--- src/rtl/pcs_pkg.sv ---
// Shared 10GBASE-R PCS definitions: sync header values and gearbox constants.
package pcs_pkg;

  typedef logic [1:0] sync_hdr_t;

  localparam sync_hdr_t SYNC_DATA       = 2'b10;
  localparam sync_hdr_t SYNC_CTRL       = 2'b01;
  localparam int        BLOCK_BITS      = 66;
  localparam int        GEARBOX_SEQ_MAX = 32;

endpackage

--- src/rtl/gearbox_seq_cnt.sv ---
// Wrapping 0..SEQ_MAX gearbox sequence counter with a registered ready flag.
// Ready drops for exactly one cycle per period, the cycle the counter sits at SEQ_MAX.
module gearbox_seq_cnt #(
  parameter int SEQ_MAX = 32,
  parameter int CNT_W   = 6
) (
  input  logic             i_clk,
  input  logic             i_reset_n,
  output logic [CNT_W-1:0] o_seq_cnt,
  output logic             o_ready
);

  logic [CNT_W-1:0] r_cnt;
  logic             r_ready;
  logic [CNT_W-1:0] w_cnt_next;

  // Next count value, wrapping from SEQ_MAX back to zero.
  always_comb begin
    w_cnt_next = (r_cnt == CNT_W'(SEQ_MAX)) ? '0 : r_cnt + CNT_W'(1);
  end

  // Counter and ready flag; ready is computed from the next count so it lines up with it.
  always_ff @(posedge i_clk or negedge i_reset_n) begin
    if (!i_reset_n) begin
      r_cnt   <= '0;
      r_ready <= 1'b0;
    end else begin
      r_cnt   <= w_cnt_next;
      r_ready <= (w_cnt_next != CNT_W'(SEQ_MAX));
    end
  end

  assign o_seq_cnt = r_cnt;
  assign o_ready   = r_ready;

endmodule

--- src/rtl/tx_gearbox_66b32b.sv ---
// TX gearbox: merges the sync header with two scrambled words into a 66-bit block
// and repacks the block stream into a continuous 32-bit line-word stream.
module tx_gearbox_66b32b
  import pcs_pkg::*;
#(
  parameter int DATA_WIDTH = 32,
  parameter int HDR_WIDTH  = 2,
  parameter int SEQ_MAX    = GEARBOX_SEQ_MAX
) (
  input  logic                  i_clk,
  input  logic                  i_reset_n,
  input  logic                  i_data_valid,
  input  logic [DATA_WIDTH-1:0] i_data,
  input  logic [HDR_WIDTH-1:0]  i_hdr,
  output logic                  o_ready,
  output logic                  o_data_valid,
  output logic [DATA_WIDTH-1:0] o_data,
  output logic                  o_err
);

  localparam int BUF_W = 128;
  localparam int OCC_W = 7;
  localparam int CNT_W = 6;

  logic [CNT_W-1:0]      w_seq_cnt;
  logic                  w_ready;

  logic                  r_phase;
  logic                  r_started;
  logic                  r_err;
  logic                  r_data_valid;
  logic [DATA_WIDTH-1:0] r_data;
  logic [BUF_W-1:0]      r_buf;
  logic [OCC_W-1:0]      r_occ;

  logic                  w_accept;
  logic                  w_overflow;
  logic                  w_underflow;
  logic                  w_pop;
  logic [BUF_W-1:0]      w_ins;
  logic [BUF_W-1:0]      w_buf_ins;
  logic [OCC_W-1:0]      w_ins_bits;
  logic [OCC_W-1:0]      w_occ_sum;

  gearbox_seq_cnt #(
    .SEQ_MAX (SEQ_MAX),
    .CNT_W   (CNT_W)
  ) u_seq_cnt (
    .i_clk     (i_clk),
    .i_reset_n (i_reset_n),
    .o_seq_cnt (w_seq_cnt),
    .o_ready   (w_ready)
  );

  // Insert the new word (with header on phase 0) above the bits already buffered and decide whether a line word pops.
  always_comb begin
    w_accept   = i_data_valid & w_ready;
    w_overflow = i_data_valid & ~w_ready;
    w_ins      = '0;
    w_ins_bits = '0;
    if (w_accept) begin
      if (!r_phase) begin
        w_ins      = BUF_W'({i_data, i_hdr});
        w_ins_bits = OCC_W'(DATA_WIDTH + HDR_WIDTH);
      end else begin
        w_ins      = BUF_W'(i_data);
        w_ins_bits = OCC_W'(DATA_WIDTH);
      end
    end
    w_buf_ins   = r_buf | (w_ins << r_occ);
    w_occ_sum   = r_occ + w_ins_bits;
    w_pop       = (w_occ_sum >= OCC_W'(DATA_WIDTH));
    w_underflow = r_started & ~w_pop;
  end

  // Shift buffer, output word, block phase and sticky error state.
  always_ff @(posedge i_clk or negedge i_reset_n) begin
    if (!i_reset_n) begin
      r_phase      <= 1'b0;
      r_started    <= 1'b0;
      r_err        <= 1'b0;
      r_data_valid <= 1'b0;
      r_data       <= '0;
      r_buf        <= '0;
      r_occ        <= '0;
    end else begin
      if (w_accept) begin
        r_phase   <= ~r_phase;
        r_started <= 1'b1;
      end
      r_err        <= r_err | w_overflow | w_underflow;
      r_data_valid <= w_pop;
      if (w_pop) begin
        r_data <= w_buf_ins[DATA_WIDTH-1:0];
        r_buf  <= w_buf_ins >> DATA_WIDTH;
        r_occ  <= w_occ_sum - OCC_W'(DATA_WIDTH);
      end else begin
        r_buf  <= w_buf_ins;
        r_occ  <= w_occ_sum;
      end
    end
  end

  a_occ_max: assert property (@(posedge i_clk) disable iff (!i_reset_n) r_occ <= OCC_W'(98));
  a_seq_range: assert property (@(posedge i_clk) disable iff (!i_reset_n) w_seq_cnt <= CNT_W'(SEQ_MAX));

  assign o_ready      = w_ready;
  assign o_data_valid = r_data_valid;
  assign o_data       = r_data;
  assign o_err        = r_err;

endmodule

--- config.mk ---
export PLATFORM = ihp-sg13g2
export DESIGN_NAME = tx_gearbox_66b32b
export DESIGN_NICKNAME = d
export VERILOG_FILES = /design/src/rtl/pcs_pkg.sv /design/src/rtl/gearbox_seq_cnt.sv /design/src/rtl/tx_gearbox_66b32b.sv
export SDC_FILE = /design/constraint.sdc
export NUM_CORES = 1
export LEC_CHECK = 0
export BUFFER_PORTS_ARGS = -buffer_cell sg13g2_buf_2
export CAP_MARGIN = 20
export CORE_MARGIN = 22
export CORE_UTILIZATION = 55
export DETAILED_ROUTE_END_ITERATION = 6
export PLACE_DENSITY = 0.76
export SLEW_MARGIN = 40
export SYNTH_ARGS = -nofsm -noshare
export SYNTH_HDL_FRONTEND = slang
export SYNTH_SLANG_ARGS = --single-unit
--- constraint.sdc ---
create_clock -name i_clk -period 1.6 [get_ports i_clk]
set_input_delay 0.4 -clock i_clk [delete_from_list [all_inputs] [get_ports i_clk]]
set_output_delay 0.4 -clock i_clk [all_outputs]
set_load 0.03 [all_outputs]
==> impl_metrics.csv, run 1 <==
group,metric,value,unit
final_layout,area_growth,27.29,%
outcome,status,"complete, but fails checks",
placed_design,hpwl,44560,um
sta,setup-violations-final,3,
final_layout,layout-drive-gt1-share,19.64,%
synthesis,ys_ff_latch,177,
detailed_routing,dr.first_iter.drc_count,1294,
critical_path,required,1.86,ns
pwr,leakagePower,861.0,nW
sta,worstMarginPinSlew,0.3834,ns
detailed_routing,antenna_left,0,
die,rows,50,
die,die_h,236.4,um
final_layout,final_cells,1731,
clocking,clockBufferDepth,3,
sta,period_needed,1.621,ns
die,core,36290,um2
final_layout,diodes,0,
die,die-area,55870,um2
sta,rsz0062_at_grt,"yes",
global_route,grt_max_degree,17,
detailed_routing,metal4_length,7116,um
detailed_routing,wl_metal3,25000,um
pwr,cellPowerDensity,886.6,nW/um2
synthesis,yosys-top-cells-count,"dfrbpq_1, a21oi_1, nand2_1",
critical_path,worstSetupEndpointType,"flop",
final_layout,register_area,8676,um2
clocking,cts_max_level,5,
synthesis,syn_avg_cell_area,16.24,um2
global_route,grt_pass1_vias,11600,
die,ios,72,
detailed_routing,drc_errors,0,
clocking,clock-root-buffer,"buf_8",
die,n_tap_cell,0,
sta,min_period_over_period,101.3,%
placed_design,dp.cells,1621,
sta,drv_fanout,1,
critical_path,crit_arrival,1.88,ns
synthesis,yosysTopAreaCell,"dfrbpq_1",
placed_design,gp_congestion,0.6209,
sta,hold_viol,0,
detailed_routing,viasPerCell,7.124,
placed_design,numPortBuffers,71,
clocking,clk_pin_slew,0.03,ns
sta,layout_setup_ws,-0.02139,ns
min_path,hp-class,"flop to flop",
final_layout,num-fill-cells,1616,
sta,finClkSkew,0.01864,ns
detailed_routing,wire_per_inst,33.14,um
final_layout,multi_input_area,10290,um2
detailed_routing,drt-total-wl,57360,um
pwr,max-vdd-ir-drop,29.96,mV
pwr,total_power,0.02297,W
final_layout,fin_area,25910,um2
synthesis,synthFlopType,"dfrbpq_1",
clocking,numCtsBuffers,49,
synthesis,ys_top_cells_by_area,"dfrbpq_1, mux2_1, mux4_1",
die,initial_core_util,56.09,%
synthesis,synth.top_cell.area_share,42.61,%
global_route,grt_usage,13.31,%
global_route,grt-ovfl-total,0,
detailed_routing,dr.pass1.iters,7,
final_layout,nets,1755,
placed_design,placed_area,23680,um2
outcome,failed_checks,"fanout limit, setup timing",
synthesis,synth_area,20350,um2
synthesis,yosys_warnings,1,
global_route,antenna_found_initial,0,
critical_path,startpoint_type,"flop",
synthesis,seq_area_frac_synth,42.61,%
sta,timing.fmax,616.8,MHz
run,cap_violations,0,
clocking,cts_tree,"done",
critical_path,r2r_slack,-0.02,ns
synthesis,synthCells,1253,
clocking,clkLatencyLatePin,0.38,ns
sta,slew_violations,0,
sta,slew-limit-headroom,84.71,%
synthesis,yosysMostFrequentCell,"dfrbpq_1",
clocking,cts_num_sinks,177,
critical_path,worstSetupPathType,"flop to flop",
clocking,holdBufCountCts,0,
detailed_routing,metal2Wirelength,24620,um
detailed_routing,vias,12330,
die,die_w,236.4,um
global_route,grt_pass1_wl,84360,um
synthesis,synth_cell_types,37,
critical_path,cp_max_fo,7,
synthesis,syn_nets,1290,
-- report_power, final --
part	internal (W)	total, W	switching, W
combinational	0.00475	0.0106	0.00583
clock	0.00300	0.00451	0.00151
sequential	0.00751	0.00788	0.000374
-- registers in the layout, indices dropped and copies added (netlist names) --
register,cells
r_started,1
o_data,32
r_occ,6
r_phase,1
u_seq_cnt.o_seq_cnt,6
o_data_valid,1
o_err,1
r_buf,128
u_seq_cnt.o_ready,1
-- final timing paths --
path	start	to	cells after the start
max	r_phase	o_data[25]	9
min	o_data[5]	o_data[5]	2
max reg2reg	r_phase	o_data[25]	9
min reg2reg	o_data[5]	o_data[5]	2
max in group asynchronous	i_reset_n	r_buf[11]	4
min in group asynchronous	i_reset_n	r_buf[15]	1
-- cells in the final DEF, fill, tap and decap left out, drive strengths merged --
| master | instances |
|---|---|
| nor4 | 8 |
| nor3 | 31 |
| o21ai | 96 |
| xnor2 | 9 |
| a221oi | 48 |
| buf | 581 |
| and3 | 4 |
| nand4 | 8 |
| a21o | 21 |
| nand3 | 33 |
| dfrbpq | 177 |
| mux4 | 33 |
| inv | 58 |
| nor2b | 14 |
| nand3b | 2 |
| a21oi | 125 |
| a22oi | 72 |
| or3 | 1 |
| xor2 | 1 |
| or2 | 10 |
| nand2 | 126 |
| nor2 | 124 |
| and4 | 3 |
| mux2 | 78 |
| and2 | 46 |
| nand2b | 22 |
-- metal layers --
metal | vias to the layer above | share of wire [%] | global-route usage [%]
Metal1 | 5626 | - | -
Metal2 | 5591 | 43 | 31.42
Metal3 | 1030 | 44 | 21.46
Metal4 | 85 | 12 | 1.541
Metal5 | - | 1.1 | 0.04379
-- layout make-up --
cell class              instances  area share, %
multi-input cells             915          39.71
flip-flops and latches        177          33.49
repair buffers                532          19.74
clock buffers                  49          5.806
inverters                      43         0.9454
clock inverters                15         0.3151
-- kinds of logic after synthesis --
| group | synth area share [%] |
|---|---|
| buf+inv | 7.525 |
| xor+xnor | 0.7132 |
| compound gates | 18.42 |
| simple gates | 17.55 |
| mux | 13.18 |
| flops | 42.61 |
-- through the flow --
| step | setup TNS (ns) | worst slack, ns | hold WS (ns) | utilization (%) |
|---|---|---|---|---|
| CTS | 0 | 0.001709 | 0.2820 | 69.91 |
| global route | -1.160 | -0.06499 | 0.2746 | 71.40 |
| detailed placement | -11.14 | -0.3121 | 0.2747 | 65.25 |
| floorplan | 0 | 0.04167 | 0.2612 | - |
| finish | -0.04549 | -0.02139 | 0.2766 | 71.40 |
| global placement | -1.404 | -0.1106 | 0.2726 | 65.23 |
-- worst max-delay path: stages, from the launching register on --
cell      delay [ns]
dfrbpq_2        0.22
buf_8           0.10
buf_16          0.08
mux2_2          0.19
mux4_1          0.29
mux2_1          0.15
a22oi_1         0.13
buf_2           0.15
o21ai_1         0.08
mux2_1          0.12
-- repair_timing --
action / CTS / global route
setup endpoints to repair: 51 / 131
pin swaps: 8 / 45
gates cloned: 0 / 0
gates resized for setup: 10 / 63
setup buffers: 9 / 38
Note: power is estimated with default switching activity, not from simulation.
==> run 2, diff against run 1 <==
--- a/config.mk
+++ b/config.mk
@@ -11,6 +11,8 @@
 export CORE_UTILIZATION = 55
 export DETAILED_ROUTE_END_ITERATION = 6
 export PLACE_DENSITY = 0.76
+export RECOVER_POWER = 100
+export SETUP_SLACK_MARGIN = 0.3
 export SLEW_MARGIN = 40
 export SYNTH_ARGS = -nofsm -noshare
 export SYNTH_HDL_FRONTEND = slang
==> run 2 against run 1 <==
The run still ends with fanout limit, setup timing unresolved. First-iteration DRC count grew 57%. Worst setup slack got worse by 0.21 ns. Sequential power up 2%. Largest power group unchanged. Routed wire length rose by 35%. Total power is 17% higher. Sequential share of layout area down 4.3 points. Critical path depth decreased by 1. Final cell count up 9.0%. Die area unchanged. Via count up 20%.
==> impl_metrics.csv, run 2 (synthesis gave the netlist of run 1 again) <==
group,metric,value,unit
die,n_tap_cell,0,
critical_path,required,1.84,ns
die,rows,50,
global_route,grt_pass1_vias,12810,
detailed_routing,drc_errors,0,
placed_design,numPortBuffers,71,
sta,hold_viol,0,
global_route,grt_max_degree,17,
critical_path,worstSetupEndpointType,"flop",
clocking,clockBufferDepth,3,
detailed_routing,drt-total-wl,77250,um
detailed_routing,dr.pass1.iters,6,
placed_design,pre_cts_slack,-0.1833,ns
min_path,hp-class,"flop to flop",
pwr,power_switching,0.009569,W
pwr,p_int,0.01727,W
final_layout,diodes,0,
final_layout,largest_reg_flops,128,
final_layout,layout-drive-gt1-share,29.48,%
detailed_routing,vias,14770,
global_route,grt-ovfl-total,0,
clocking,cts_num_sinks,177,
global_route,antenna_found_initial,0,
sta,layout_setup_ws,-0.2289,ns
critical_path,r2r_slack,-0.23,ns
die,ios,72,
placed_design,hpwl,45330,um
pwr,leakagePower,763.4,nW
sta,timing.fmax,546.8,MHz
sta,holdWs,0.2785,ns
critical_path,cpMaxStageDelayCell,"nand2_1",
final_layout,area_growth,46.11,%
detailed_routing,viasPerCell,7.833,
die,die-area,55870,um2
die,initial_core_util,56.09,%
pwr,switching_share,35.66,%
die,die_w,236.4,um
pwr,clock_power_share,17.1,%
final_layout,nets,1910,
critical_path,startpoint_type,"flop",
pwr,p_seq_share,29.8,%
sta,worstMarginPinSlew,0.3506,ns
sta,finClkSkew,0.01383,ns
critical_path,cp_max_fo,7,
sta,drv_fanout,1,
global_route,grt_pass1_wl,95840,um
critical_path,slowest_delay,0.29,ns
die,die_h,236.4,um
clocking,clk_pin_slew,0.03,ns
run,cap_violations,0,
critical_path,rr_worst_depth,8,
critical_path,cp_common_cell,"buf_1",
sta,min_period_over_period,114.3,%
sta,setup-violations-final,158,
detailed_routing,dr.first_iter.drc_count,2034,
die,core,36290,um2
clocking,cts_max_level,5,
critical_path,crit_path_cell_trace,"nand2_1, buf_1, buf_1, buf_1, nor2_1, buf_2, o21ai_1, nand3_1",
min_path,hold_depth,2,
min_path,worstHoldEndpoint,"o_data[5]",
detailed_routing,metal2Wirelength,30450,um
sta,rsz0062_at_grt,"yes",
final_layout,num-fill-cells,1108,
final_layout,top_register,"r_buf",
sta,period_needed,1.829,ns
critical_path,crit_arrival,2.07,ns
detailed_routing,wire_per_inst,40.96,um
final_layout,layout_commonest_cell,"buf_1",
critical_path,crit_buf_inv,4,
clocking,cts_tree,"done",
critical_path,r2r_end,"r_buf[10]",
final_layout,final_cell_mix,"buf_1, dfrbpq_1, buf_2",
pwr,cellPowerDensity,902.4,nW/um2
global_route,grt_usage,15.19,%
detailed_routing,metal4_length,16000,um
critical_path,worstSetupPathType,"flop to flop",
pwr,comb_power_share,53.1,%
clocking,clkLatencyLatePin,0.38,ns
critical_path,reg2reg_from,"u_seq_cnt.o_ready",
pwr,max-vdd-ir-drop,19.92,mV
detailed_routing,antenna_left,0,
min_path,min-delay-start,"o_data[5]",
critical_path,path_delay_family,"buffers and inverters",
sta,slew_violations,0,
detailed_routing,wl_metal3,28630,um
clocking,numCtsBuffers,49,
sta,slew-limit-headroom,86.02,%
clocking,holdBufCountCts,0,
clocking,clock-root-buffer,"buf_8",
placed_design,gp_congestion,0.6808,
outcome,failed_checks,"fanout limit, setup timing",
outcome,status,"complete, but fails checks",
[run 2: tightest hold or removal path, cell delays in order (launching register included)]
cell and delay [ns]:
dfrbpq_1 0.18, nand2_2 0.03, o21ai_1 0.04
[run 2: timing repair]
action                                  CTS  global route
endpoints found under the setup margin  164           164
pin swaps                               167           106
gates resized for setup                 238           162
setup buffers                           105            69
[run 2: layer usage]
metal   share of wire (%)  global-route usage (%)  vias up
Metal5                2.8                  0.5317        -
Metal4                 21                   4.209      306
Metal3                 37                   22.19     1928
Metal2                 39                   35.79     6607
Metal1                  -                       -     5932
[run 2: worst max path at each step]
stage / start / endpoint / slack [ns] / depth (start not counted)
detailed placement: i_data_valid / r_buf[104] / -0.18 / 10
global placement: i_data_valid / r_buf[104] / -0.18 / 10
floorplan: i_data_valid / r_buf[8] / 0.10 / 9
finish: u_seq_cnt.o_ready / r_buf[10] / -0.23 / 8
global route: u_seq_cnt.o_ready / r_buf[10] / -0.27 / 8
CTS: r_phase / o_data[28] / -0.02 / 9
[run 2: layout make-up]
cell class              count  area, um2  area share (%)
flip-flops and latches    177       8675           29.17
clock buffers              49       1504           5.058
multi-input cells         915      10970           36.87
inverters                  43      270.3          0.9090
clock inverters            15      81.65          0.2745
repair buffers            687       8243           27.72
[run 2: power by group through the flow]
stage          Sequential (W)  Clock (W)  Combinational, W
2_1_floorplan         0.00816          0           0.00563
3_3_place_gp          0.00792          0           0.00965
3_5_place_dp          0.00795          0           0.00980
4_1_cts               0.00795    0.00448            0.0117
5_1_grt               0.00808    0.00475            0.0146
6_report              0.00801    0.00459            0.0142
[run 2: stage by stage]
step           setup TNS [ns]  util (%)  cells  cell area (um2)  total power, W
5_1_grt                -24.67     81.96   1886            29740         0.02738
3_5_place_dp           -13.21     66.29   1648            24050         0.01775
6_report               -16.53     81.96   1886            29740         0.02684
4_1_cts              -0.07383     77.57   1817            28150         0.02414
3_3_place_gp           -10.56     66.29   1648            24050         0.01757
2_1_floorplan               0         -   1253            20880         0.01379
==> run 3, diff against run 2 <==
--- a/config.mk
+++ b/config.mk
@@ -8,9 +8,11 @@
 export BUFFER_PORTS_ARGS = -buffer_cell sg13g2_buf_2
 export CAP_MARGIN = 20
 export CORE_MARGIN = 22
-export CORE_UTILIZATION = 55
+export CORE_UTILIZATION = 23
+export CTS_CLUSTER_SIZE = 6
 export DETAILED_ROUTE_END_ITERATION = 6
-export PLACE_DENSITY = 0.76
+export GPL_ROUTABILITY_DRIVEN = 1
+export PLACE_DENSITY = 0.36
 export RECOVER_POWER = 100
 export SETUP_SLACK_MARGIN = 0.3
 export SLEW_MARGIN = 40
==> run 3 against run 2 <==
The flow still finishes with violations (fanout limit, setup timing). Die area is 110% higher. Largest power group unchanged. Sequential share of layout area hardly changed. Sequential cell count unchanged. Critical path type unchanged. Final cell count rose by 1.5%. Clock skew up 0.031 ns. Highest routed layer unchanged. Register-to-register slack barely moved. Worst hold slack got worse by 0.0028 ns. Via count is 19% lower.
==> impl_metrics.csv, run 3 (synthesis gave the netlist of run 1 again) <==
group,metric,value,unit
outcome,status,"complete, but fails checks",
outcome,failed_checks,"fanout limit, setup timing",
pwr,leakagePower,3819,nW
die,die-area,116600,um2
placed_design,placed_area,25130,um2
detailed_routing,vias,11990,
sta,setup-violations-final,145,
sta,finClkSkew,0.04509,ns
detailed_routing,dr.first_iter.drc_count,570,
sta,drv_fanout,1,
critical_path,slowest_delay,0.31,ns
critical_path,required,1.79,ns
global_route,grt_util_metal2,18.09,%
final_layout,top_register,"r_buf",
placed_design,numPortBuffers,71,
critical_path,reg2reg_from,"r_phase",
detailed_routing,viasPerCell,6.264,
critical_path,crit_buf_inv,5,
critical_path,r2r_end,"r_buf[33]",
critical_path,crit_path_cell_trace,"buf_8, buf_2, buf_8, mux2_1, mux4_1, buf_1, a22oi_1, nand2_2, a221oi_1, buf_2, o21ai_1",
final_layout,diodes,0,
clocking,clkLatencyLatePin,0.33,ns
clocking,numCtsBuffers,49,
global_route,grt_usage,7.958,%
critical_path,cpMaxStageDelayCell,"a221oi_1",
clocking,cts_max_level,5,
sta,layout_setup_ws,-0.2361,ns
final_layout,final_util,33.90,%
run,cap_violations,0,
clocking,clk_pin_slew,0.02,ns
critical_path,crit_arrival,2.03,ns
sta,slew-limit-headroom,87.75,%
critical_path,startpoint_type,"flop",
sta,slew_violations,0,
die,initial_core_util,23.23,%
clocking,cts_num_sinks,177,
clocking,clockBufferDepth,3,
clocking,clock-root-buffer,"buf_16",
clocking,cts_tree,"done",
die,core,87600,um2
die,n_tap_cell,0,
die,die_h,341.5,um
critical_path,worstSetupEndpointType,"flop",
die,rows,78,
min_path,hp-class,"flop to flop",
detailed_routing,drt-total-wl,70960,um
detailed_routing,antenna_left,0,
global_route,grt_max_degree,17,
critical_path,path_delay_family,"buffers and inverters",
final_layout,layout-drive-gt1-share,28.21,%
global_route,grt_pass1_wl,101700,um
final_layout,nets,1938,
pwr,max-vdd-ir-drop,20.82,mV
min_path,hold_depth,2,
sta,period_needed,1.836,ns
pwr,total_power,0.02761,W
final_layout,final_cell_mix,"buf_1, buf_2, dfrbpq_1",
final_layout,final_cells,1914,
final_layout,largest_reg_flops,128,
sta,min_period_over_period,114.8,%
global_route,grt-ovfl-total,0,
placed_design,hpwl,56920,um
sta,hold_viol,0,
clocking,holdBufCountCts,0,
sta,rsz0062_at_grt,"yes",
min_path,min-delay-start,"o_data[6]",
global_route,grt-busiest-layer,"Metal2",
die,ios,72,
global_route,metal4_usage,0.3205,%
sta,setup_tns,-11.97,ns
global_route,grt.metal3_usage,13.82,%
critical_path,r2r_slack,-0.24,ns
die,die_w,341.5,um
detailed_routing,dr.pass1.iters,5,
global_route,antenna_found_initial,0,
critical_path,rr_worst_depth,11,
min_path,worstHoldEndpoint,"o_data[6]",
detailed_routing,wire_per_inst,37.08,um
sta,worstMarginPinSlew,0.3071,ns
final_layout,fin_area,29700,um2
global_route,grt_pass1_vias,12720,
final_layout,area_growth,45.91,%
sta,timing.fmax,544.6,MHz
critical_path,cp_max_fo,7,
final_layout,layout_commonest_cell,"buf_1",
placed_design,gp_congestion,0.5138,
critical_path,worstSetupPathType,"flop to flop",
detailed_routing,drc_errors,0,
placed_design,dp.cells,1714,
pwr,cellPowerDensity,929.7,nW/um2
-- run 3: cell count changes in the layout (fill, tap and decap cells not counted), sizes merged --
cell,change
buf,+28
-- run 3: how the worst max path moves through the flow --
| stage | from | to | depth (start not counted) |
|---|---|---|---|
| 2_1_floorplan | i_data_valid | r_buf[8] | 9 |
| 3_3_place_gp | i_data_valid | r_buf[64] | 10 |
| 3_5_place_dp | i_data_valid | r_buf[32] | 10 |
| 4_1_cts | r_phase | r_buf[124] | 11 |
| 5_1_grt | r_phase | o_data[14] | 16 |
| 6_report | r_phase | r_buf[33] | 11 |
-- run 3: final cells by class --
type	count	area, um2
Timing Repair Buffer	715	7604
Multi-Input combinational cell	915	10860
Fill cell	5851	57900
Sequential cell	177	8676
Inverter	43	254.0
Clock buffer	49	2223
Clock inverter	15	81.65
-- run 3: worst reg2reg max path, delay by kind of cell, from the launching register on --
kind	cells	stage delay (ns)
AO/OA/AOI/OAI	3	0.45
buffers and inverters	5	0.49
flip-flops	1	0.18
multiplexers	2	0.45
AND/OR/NAND/NOR	1	0.13
-- run 3: through the flow --
step / worst slack [ns] / hold WS, ns
floorplan: 0.1014 / 0.2612
global placement: -0.2695 / 0.2739
detailed placement: -0.2477 / 0.2773
CTS: -0.1119 / 0.2833
global route: -0.4248 / 0.2004
finish: -0.2361 / 0.2757
-- run 3: report_power, final --
part	switching [W]	internal, W	total (W)
logic	0.00666	0.00679	0.0134
registers	0.000387	0.00752	0.00791
clock network	0.00179	0.00447	0.00626
-- run 3: timing repair --
item	CTS	global route
setup buffers	72	64
gates cloned	0	0
resized for setup	151	94
endpoints found under the setup margin	165	165
pin swaps	119	80
-- run 3: routing by layer --
metal,part of all wire (%),vias to the layer above,routed length [um]
Metal5,0.044,-,31
Metal4,3.1,7,2211
Metal3,48,266,33810
Metal2,49,5719,34910
Metal1,-,5997,-
